===== src/rtl/rvfi_cmp_pkg.sv =====
// rvfi_cmp_pkg
// Shared types and constants for the RVFI retirement comparator.
// One retirement is held as a packed struct. PC and rd write data are
// stored at CMP_MAX_XLEN bits, so the same entry type serves both 32-
// and 64-bit cores. Narrower values are zero-extended on the way in.
package rvfi_cmp_pkg;

  localparam int CMP_MAX_XLEN = 64;
  localparam int CMP_FIELDS   = 6;

  localparam int CMP_ORDER_BIT = 0;
  localparam int CMP_PC_BIT    = 1;
  localparam int CMP_INSN_BIT  = 2;
  localparam int CMP_TRAP_BIT  = 3;
  localparam int CMP_RD_BIT    = 4;
  localparam int CMP_WDATA_BIT = 5;

  typedef struct packed {
    logic [63:0]             order;
    logic [CMP_MAX_XLEN-1:0] pc;
    logic [31:0]             insn;
    logic                    trap;
    logic [4:0]              rd_addr;
    logic [CMP_MAX_XLEN-1:0] rd_wdata;
  } rvfi_cmp_entry_t;

  localparam int CMP_ENTRY_W = $bits(rvfi_cmp_entry_t);

  // Per-field mismatch mask. A write to x0 carries no architectural
  // data, so rd_wdata only counts when both sides name a real register.
  function automatic logic [CMP_FIELDS-1:0] cmp_fields(input rvfi_cmp_entry_t a,
                                                       input rvfi_cmp_entry_t b);
    logic [CMP_FIELDS-1:0] m;
    m                = '0;
    m[CMP_ORDER_BIT] = (a.order   != b.order);
    m[CMP_PC_BIT]    = (a.pc      != b.pc);
    m[CMP_INSN_BIT]  = (a.insn    != b.insn);
    m[CMP_TRAP_BIT]  = (a.trap    != b.trap);
    m[CMP_RD_BIT]    = (a.rd_addr != b.rd_addr);
    m[CMP_WDATA_BIT] = (a.rd_addr != 5'd0) && (b.rd_addr != 5'd0) &&
                       (a.rd_wdata != b.rd_wdata);
    return m;
  endfunction

endpackage


===== src/rtl/rvfi_cmp_fifo.sv =====
// rvfi_cmp_fifo
// Synchronous FIFO that buffers DUT retirements until the reference
// model retires the matching instruction. The head is read
// combinationally, so a pop consumes the entry visible in the same cycle.
// A push into a full FIFO is accepted only when a pop happens in the same
// cycle. In that case the write lands in the slot that the pop is freeing.
module rvfi_cmp_fifo
  import rvfi_cmp_pkg::*;
#(
  parameter int DEPTH = 8
) (
  input  logic                        i_clk,
  input  logic                        i_rst,
  input  logic                        i_push,
  input  logic [CMP_ENTRY_W-1:0]      i_push_data,
  input  logic                        i_pop,
  output logic [CMP_ENTRY_W-1:0]      o_head,
  output logic                        o_full,
  output logic                        o_empty,
  output logic [$clog2(DEPTH):0]      o_count
);

  localparam int PTR_W = $clog2(DEPTH);
  localparam int CNT_W = PTR_W + 1;

  logic [CMP_ENTRY_W-1:0] r_mem [DEPTH];
  logic [PTR_W-1:0]       r_wr_ptr;
  logic [PTR_W-1:0]       r_rd_ptr;
  logic [CNT_W-1:0]       r_count;

  logic w_full;
  logic w_empty;
  logic w_do_push;
  logic w_do_pop;

  assign w_full    = (r_count == CNT_W'(DEPTH));
  assign w_empty   = (r_count == '0);
  assign w_do_pop  = i_pop & ~w_empty;
  assign w_do_push = i_push & (~w_full | w_do_pop);

  // Storage array: written on an accepted push. It has no reset because
  // the pointers and count decide which entries are valid.
  always_ff @(posedge i_clk) begin
    if (w_do_push) begin
      r_mem[r_wr_ptr] <= i_push_data;
    end
  end

  // Pointers and occupancy. The pointers wrap naturally at DEPTH.
  always_ff @(posedge i_clk) begin
    if (i_rst) begin
      r_wr_ptr <= '0;
      r_rd_ptr <= '0;
      r_count  <= '0;
    end else begin
      if (w_do_push) r_wr_ptr <= r_wr_ptr + 1'b1;
      if (w_do_pop)  r_rd_ptr <= r_rd_ptr + 1'b1;
      case ({w_do_push, w_do_pop})
        2'b10:   r_count <= r_count + 1'b1;
        2'b01:   r_count <= r_count - 1'b1;
        default: r_count <= r_count;
      endcase
    end
  end

  assign o_head  = r_mem[r_rd_ptr];
  assign o_full  = w_full;
  assign o_empty = w_empty;
  assign o_count = r_count;

endmodule


===== src/rtl/rvfi_retire_compare.sv =====
// rvfi_retire_compare
// In-order comparator between DUT RVFI retirements and the reference
// model. DUT retirements are buffered. Each reference retirement is
// checked against the oldest buffered one, or against the DUT retirement
// in the same cycle when the buffer is empty. Results, counters and
// sticky protocol errors are registered.
// Optional feature: define RVFI_CMP_TIMEOUT_EN to enable the head-of-queue
// timeout watchdog that drives err_timeout_o.
module rvfi_retire_compare
  import rvfi_cmp_pkg::*;
#(
  parameter int XLEN    = 32,
  parameter int DEPTH   = 8,
  parameter int TIMEOUT = 1024
) (
  input  logic                     clk_i,
  input  logic                     rst_i,
  input  logic                     dut_valid_i,
  input  logic [63:0]              dut_order_i,
  input  logic [XLEN-1:0]          dut_pc_i,
  input  logic [31:0]              dut_insn_i,
  input  logic                     dut_trap_i,
  input  logic [4:0]               dut_rd_addr_i,
  input  logic [XLEN-1:0]          dut_rd_wdata_i,
  input  logic                     ref_valid_i,
  input  logic [63:0]              ref_order_i,
  input  logic [XLEN-1:0]          ref_pc_i,
  input  logic [31:0]              ref_insn_i,
  input  logic                     ref_trap_i,
  input  logic [4:0]               ref_rd_addr_i,
  input  logic [XLEN-1:0]          ref_rd_wdata_i,
  output logic                     cmp_valid_o,
  output logic                     cmp_match_o,
  output logic [5:0]               cmp_mask_o,
  output logic [63:0]              cmp_order_o,
  output logic [31:0]              match_cnt_o,
  output logic [31:0]              mismatch_cnt_o,
  output logic [$clog2(DEPTH):0]   occupancy_o,
  output logic                     err_overflow_o,
  output logic                     err_spurious_o,
  output logic                     err_timeout_o
);

  rvfi_cmp_entry_t w_dut_entry;
  rvfi_cmp_entry_t w_ref_entry;
  rvfi_cmp_entry_t w_head_entry;
  rvfi_cmp_entry_t w_cmp_src;

  logic [CMP_ENTRY_W-1:0]  w_head_bits;
  logic                    w_fifo_full;
  logic                    w_fifo_empty;
  logic [$clog2(DEPTH):0]  w_fifo_count;

  logic                    w_bypass;
  logic                    w_pop;
  logic                    w_push;
  logic                    w_overflow;
  logic                    w_spurious;
  logic                    w_cmp_fire;
  logic [CMP_FIELDS-1:0]   w_cmp_mask;
  logic                    w_cmp_match;

  logic                    r_cmp_valid;
  logic                    r_cmp_match;
  logic [CMP_FIELDS-1:0]   r_cmp_mask;
  logic [63:0]             r_cmp_order;
  logic [31:0]             r_match_cnt;
  logic [31:0]             r_mismatch_cnt;
  logic                    r_err_overflow;
  logic                    r_err_spurious;

  // Pack both incoming retirements into the common entry layout.
  always_comb begin
    w_dut_entry          = '0;
    w_dut_entry.order    = dut_order_i;
    w_dut_entry.pc       = CMP_MAX_XLEN'(dut_pc_i);
    w_dut_entry.insn     = dut_insn_i;
    w_dut_entry.trap     = dut_trap_i;
    w_dut_entry.rd_addr  = dut_rd_addr_i;
    w_dut_entry.rd_wdata = CMP_MAX_XLEN'(dut_rd_wdata_i);
    w_ref_entry          = '0;
    w_ref_entry.order    = ref_order_i;
    w_ref_entry.pc       = CMP_MAX_XLEN'(ref_pc_i);
    w_ref_entry.insn     = ref_insn_i;
    w_ref_entry.trap     = ref_trap_i;
    w_ref_entry.rd_addr  = ref_rd_addr_i;
    w_ref_entry.rd_wdata = CMP_MAX_XLEN'(ref_rd_wdata_i);
  end

  // Neither side can be stalled, so push, pop, bypass and the error cases
  // are all decided combinationally from this cycle's valids and the
  // FIFO state.
  assign w_bypass   = w_fifo_empty & dut_valid_i & ref_valid_i;
  assign w_pop      = ref_valid_i & ~w_fifo_empty;
  assign w_push     = dut_valid_i & ~w_bypass & (~w_fifo_full | w_pop);
  assign w_overflow = dut_valid_i & w_fifo_full & ~w_pop;
  assign w_spurious = ref_valid_i & w_fifo_empty & ~dut_valid_i;
  assign w_cmp_fire = w_bypass | w_pop;

  assign w_head_entry = w_head_bits;
  assign w_cmp_src    = w_bypass ? w_dut_entry : w_head_entry;
  assign w_cmp_mask   = cmp_fields(w_cmp_src, w_ref_entry);
  assign w_cmp_match  = ~|w_cmp_mask;

  rvfi_cmp_fifo #(
    .DEPTH (DEPTH)
  ) u_fifo (
    .i_clk       (clk_i),
    .i_rst       (rst_i),
    .i_push      (w_push),
    .i_push_data (w_dut_entry),
    .i_pop       (w_pop),
    .o_head      (w_head_bits),
    .o_full      (w_fifo_full),
    .o_empty     (w_fifo_empty),
    .o_count     (w_fifo_count)
  );

  // Register the comparison result. The valid pulse lasts one cycle, and
  // the result fields hold until the next compare.
  always_ff @(posedge clk_i) begin
    if (rst_i) begin
      r_cmp_valid <= 1'b0;
      r_cmp_match <= 1'b0;
      r_cmp_mask  <= '0;
      r_cmp_order <= '0;
    end else begin
      r_cmp_valid <= w_cmp_fire;
      if (w_cmp_fire) begin
        r_cmp_match <= w_cmp_match;
        r_cmp_mask  <= w_cmp_mask;
        r_cmp_order <= w_cmp_src.order;
      end
    end
  end

  // Saturating match and mismatch counters. They update on the same edge
  // that raises cmp_valid_o.
  always_ff @(posedge clk_i) begin
    if (rst_i) begin
      r_match_cnt    <= '0;
      r_mismatch_cnt <= '0;
    end else if (w_cmp_fire) begin
      if (w_cmp_match && (r_match_cnt != 32'hFFFF_FFFF))
        r_match_cnt <= r_match_cnt + 32'd1;
      if (!w_cmp_match && (r_mismatch_cnt != 32'hFFFF_FFFF))
        r_mismatch_cnt <= r_mismatch_cnt + 32'd1;
    end
  end

  // Sticky protocol errors. Only reset clears them.
  always_ff @(posedge clk_i) begin
    if (rst_i) begin
      r_err_overflow <= 1'b0;
      r_err_spurious <= 1'b0;
    end else begin
      if (w_overflow) r_err_overflow <= 1'b1;
      if (w_spurious) r_err_spurious <= 1'b1;
    end
  end

`ifdef RVFI_CMP_TIMEOUT_EN
  localparam int TO_W = $clog2(TIMEOUT + 1);

  logic [TO_W-1:0] r_to_cnt;
  logic            r_err_timeout;

  // Age of the current head. It restarts whenever the head changes or the
  // FIFO drains, and it parks at TIMEOUT until the stuck entry moves.
  always_ff @(posedge clk_i) begin
    if (rst_i) begin
      r_to_cnt <= '0;
    end else if (w_fifo_empty || w_pop) begin
      r_to_cnt <= '0;
    end else if (r_to_cnt != TO_W'(TIMEOUT)) begin
      r_to_cnt <= r_to_cnt + 1'b1;
    end
  end

  // Flag the timeout on the edge after the age counter reaches TIMEOUT.
  always_ff @(posedge clk_i) begin
    if (rst_i) begin
      r_err_timeout <= 1'b0;
    end else if (r_to_cnt == TO_W'(TIMEOUT)) begin
      r_err_timeout <= 1'b1;
    end
  end

  assign err_timeout_o = r_err_timeout;
`else
  assign err_timeout_o = 1'b0;
`endif

  assign cmp_valid_o    = r_cmp_valid;
  assign cmp_match_o    = r_cmp_match;
  assign cmp_mask_o     = r_cmp_mask;
  assign cmp_order_o    = r_cmp_order;
  assign match_cnt_o    = r_match_cnt;
  assign mismatch_cnt_o = r_mismatch_cnt;
  assign occupancy_o    = w_fifo_count;
  assign err_overflow_o = r_err_overflow;
  assign err_spurious_o = r_err_spurious;

endmodule


===== config.mk =====
export PLATFORM = ihp-sg13g2
export DESIGN_NAME = rvfi_retire_compare
export DESIGN_NICKNAME = d
export VERILOG_FILES = /design/src/rtl/rvfi_cmp_pkg.sv /design/src/rtl/rvfi_cmp_fifo.sv /design/src/rtl/rvfi_retire_compare.sv
export SDC_FILE = /design/constraint.sdc
export NUM_CORES = 2
export LEC_CHECK = 0
export ABC_AREA = 1
export BUFFER_PORTS_ARGS = -buffer_cell sg13g2_buf_2
export CORE_MARGIN = 30
export CORE_UTILIZATION = 50
export DETAILED_ROUTE_END_ITERATION = 8
export PLACE_DENSITY_LB_ADDON = 0.25
export RECOVER_POWER = 100
export SYNTH_ARGS = -nofsm -noshare
export SYNTH_HDL_FRONTEND = slang
export SYNTH_SLANG_ARGS = --single-unit
export TNS_END_PERCENT = 20

===== constraint.sdc =====
create_clock -name clk_i -period 2.2 [get_ports clk_i]
set_input_delay 0 -clock clk_i [delete_from_list [all_inputs] [get_ports clk_i]]
set_output_delay 0 -clock clk_i [all_outputs]
set_load 0.05 [all_outputs]

==> impl_metrics.toml <==
[status]
outcome = "finished with violations"
violations = "max-fanout violations, negative setup slack"

[global_route]
grt_pass1_vias = 69200
grt_max_degree = 17
antenna_found_initial = 5
grt_overflow = 0
grt_pass1_wl_um = 504000
gr-usage-all-layers_pct = 12.9

[drt]
drt_iter0_markers = 4288
drc = 0
metal4_length_um = 18100
avgRoutedWirePerCell_um = 27.5
dr.pass1.iters = 5
viasPerCell = 5.70
vias = 70500
wl_metal2_um = 175000
ant_nets = 0
wl_metal3_um = 147000
routed_wirelength_um = 340000

[power_and_ir_drop]
p_leak_nw = 6510
peakVddDrop_mv = 31.3
power.density_mw_per_mm2 = 470
total_power_mw = 83.0

[yosys]
synth_area_per_cell_um2 = 15.1
synth_xor_area_share_pct = 1.67
netlist_instances = 8723
synth_compound_area_share_pct = 20.8
synth_top_area_cell = "dfrbpq_1"
ys_seq_area_share_pct = 54.8
synth_top_cell_area_share_pct = 54.8
ys_types = 31
yosys.area_share.simple_pct = 14.2
synthMuxAreaShare_pct = 0
synth-seq-cells = 1479
yosysWarnings = 1
netlist_area_mm2 = 0.132
synth_top_cells_by_area = "dfrbpq_1, o21ai_1, nand2_1"
synth_comb_area_leader = "compound AO/OA/AOI/OAI gates"

[timing]
maxSlewHeadroom_pct = 87.6
fmax_mhz = 345
period_share_pct = 132
worst_pin_slew_ns = 0.310
skew_ns = 0.0287
setup_viol = 68
finalHoldViolCount = 0
fin_ws_ns = -0.702
drv_slew = 0
drv_fanout = 1
period_minus_slack_ns = 2.90
rsz0062_at_grt = "yes"

[worst_setup_path]
worstPathRequired_ns = 2.53
cp_common_cell = "nor2_2"
slowest_stage = "o21ai_1"
start_kind = "register"
worstSetupPathType = "reg2reg"
slowest_delay_ns = 0.24
critPathBufInv = 9
path_delay_family = "simple AND/OR/NAND/NOR gates"
path_max_fanout = 7
r2r-end = "mismatch_cnt_o[15]"
r2r-start = "u_fifo.o_count[0]"
reg2reg_setup_slack_ns = -0.70
cp-end-kind = "register"
worstRegToRegCells = 27
cp.arrival_ns = 3.23

[placed_design]
place_ws_ns = -1.16
dp_hpwl_um = 266000
portBuffers = 477
gp_congestion = 0.587
dpl.cell_count = 11900

[clock_tree]
cts_tree = "done"
cts_root_buffer = "buf_16"
clock-sinks = 1479
cts_inserted_buffers = 234
path_clk_slew_ns = 0.03
htreeDepth = 5
worstSkewPairLatency_ns = 0.46
cts_buffer_depth = 4

[min_path]
hold_start = "dut_rd_wdata_i[0]"
hold_class = "in2reg"
min_path_cells = 4
min_to = "u_fifo.r_mem[3][0]"

[floorplan]
boundaryPins = 479
floorplan.die.width_um = 574
nWellTaps = 0
die-area_mm2 = 0.330
initial_core_util_pct = 50.4
rows = 135
core_mm2 = 0.262
dieHeight_um = 574

[finish]
area_delta_synth_final_pct = 33.8
fin_nets = 12700
fill_cells = 12900
final_layout_size_suffix_gt1_share_pct = 12.4
instances_no_fill = 12400
fin_util_pct = 67.4

[flow_run]
cap_violations = 0
[how the worst max path moves through the flow]
stage / start / to / slack, ns / cells after the start
floorplan: match_cnt_o[1] / match_cnt_o[25] / -0.21 / 18
global placement: u_fifo.o_count[0] / match_cnt_o[29] / -1.07 / 26
detailed placement: register / match_cnt_o[9] / -1.16 / 28
CTS: u_fifo.o_count[1] / match_cnt_o[13] / -0.74 / 26
global route: u_fifo.o_count[0] / mismatch_cnt_o[9] / -0.91 / 27
finish: u_fifo.o_count[0] / mismatch_cnt_o[15] / -0.70 / 27
[routing by layer]
metal   share of wire (%)  up-vias  GRT usage, %
Metal3                 43     2265          20.3
Metal4                5.3       22         0.761
Metal5              0.069        -        0.0164
Metal1                  -    35800             -
Metal2                 51    32500          31.4
[per-stage QoR]
step | setup TNS (ns) | hold WS (ns) | area (um^2)
after floorplan | -10.14 | 0.125 | 143000
after global placement | -65.18 | 0.194 | 161000
after detailed placement | -70.67 | 0.195 | 161000
after CTS | -43.87 | 0.00202 | 175000
after global routing | -56.76 | 0.00117 | 177000
final | -41.19 | 0.0849 | 177000
[layout make-up]
| cell class | instances | area, um^2 | area share [%] |
|---|---|---|---|
| Sequential cell | 1479 | 72500 | 41.0 |
| Multi-Input combinational cell | 5560 | 48900 | 27.7 |
| Timing Repair Buffer | 2616 | 28200 | 16.0 |
| Clock buffer | 241 | 10900 | 6.18 |
| Tie cell | 1480 | 10700 | 6.08 |
| Inverter | 997 | 5440 | 3.08 |
| Antenna cell | 2 | 10.9 | 0.00616 |
| Clock inverter | 1 | 5.44 | 0.00308 |
[cells in the mapped netlist]
library cell	count
a21oi_1	795
a21oi_2	12
a22oi_1	28
and2_1	12
buf_1	518
buf_16	5
buf_2	121
buf_4	29
buf_8	12
dfrbpq_1	1479
inv_1	995
inv_2	2
nand2_1	1616
nand2_2	24
nand2b_1	18
nand3_1	545
nand3b_1	2
nand4_1	12
nor2_1	98
nor2_2	8
nor2b_1	10
nor2b_2	4
nor3_1	31
nor3_2	8
nor4_1	7
nor4_2	1
o21ai_1	2177
tiehi	1
tielo	1
xnor2_1	84
xor2_1	68
[where the power goes]
| part | internal (mW) | total (mW) | switching, mW |
|---|---|---|---|
| registers | 43.5 | 45.2 | 1.78 |
| clock network | 15.9 | 24.3 | 8.35 |
| logic | 5.53 | 13.5 | 7.95 |
| total | 64.9 | 83.0 | 18.1 |
[worst register-to-register path, stage by stage, from the launching register on]
cell,delay (ns)
dfrbpq_2,0.18
nor2_2,0.06
nand3_1,0.11
nor2_2,0.10
nand2_2,0.09
buf_16,0.11
buf_16,0.11
buf_16,0.08
buf_16,0.07
o21ai_1,0.24
buf_2,0.15
xor2_1,0.08
nor3_2,0.11
nand2_2,0.09
nor2_2,0.07
nand2_2,0.16
buf_8,0.14
nor2_2,0.06
nand2_2,0.09
buf_1,0.09
nor2_2,0.07
nor2_2,0.05
nand2_2,0.09
inv_4,0.08
buf_4,0.10
nand2b_1,0.05
nand2_1,0.05
nor2_1,0.07
[state kept, by name, summed over array words and instances (netlist names), 3 cells and up, named ones only]
signal,flops
u_fifo.o_count,4
mismatch_cnt_o,32
u_fifo.r_rd_ptr,3
cmp_order_o,64
u_fifo.r_mem,1328
u_fifo.r_wr_ptr,3
cmp_mask_o,6
match_cnt_o,32
[what timing repair did]
action | CTS | global route
setup buffers | 23 | 25
pin swaps | 41 | 65
gates resized for setup | 157 | 340
endpoints found under the hold margin | 1363 | 3
setup endpoints to repair | 74 | 1396
cloned | 0 | 0
hold buffers | 174 | 11
[cells by family after synthesis]
| family | Yosys count |
|---|---|
| compound gates | 3012 |
| xor+xnor | 152 |
| buf+inv | 1682 |
| flops | 1479 |
| other cells | 2 |
| simple gates | 2396 |
[cells in the final DEF, fill, tap and decap left out, drive strengths merged, types with 68 or more instances in the layout]
| master | count |
|---|---|
| a21oi | 807 |
| buf | 2672 |
| dfrbpq | 1479 |
| dlygate4sd3 | 185 |
| inv | 998 |
| nand2 | 1640 |
| nand3 | 545 |
| nor2 | 106 |
| o21ai | 2177 |
| tiehi | 1479 |
| xnor2 | 84 |
| xor2 | 68 |
Note: power is estimated with default switching activity, not from simulation.
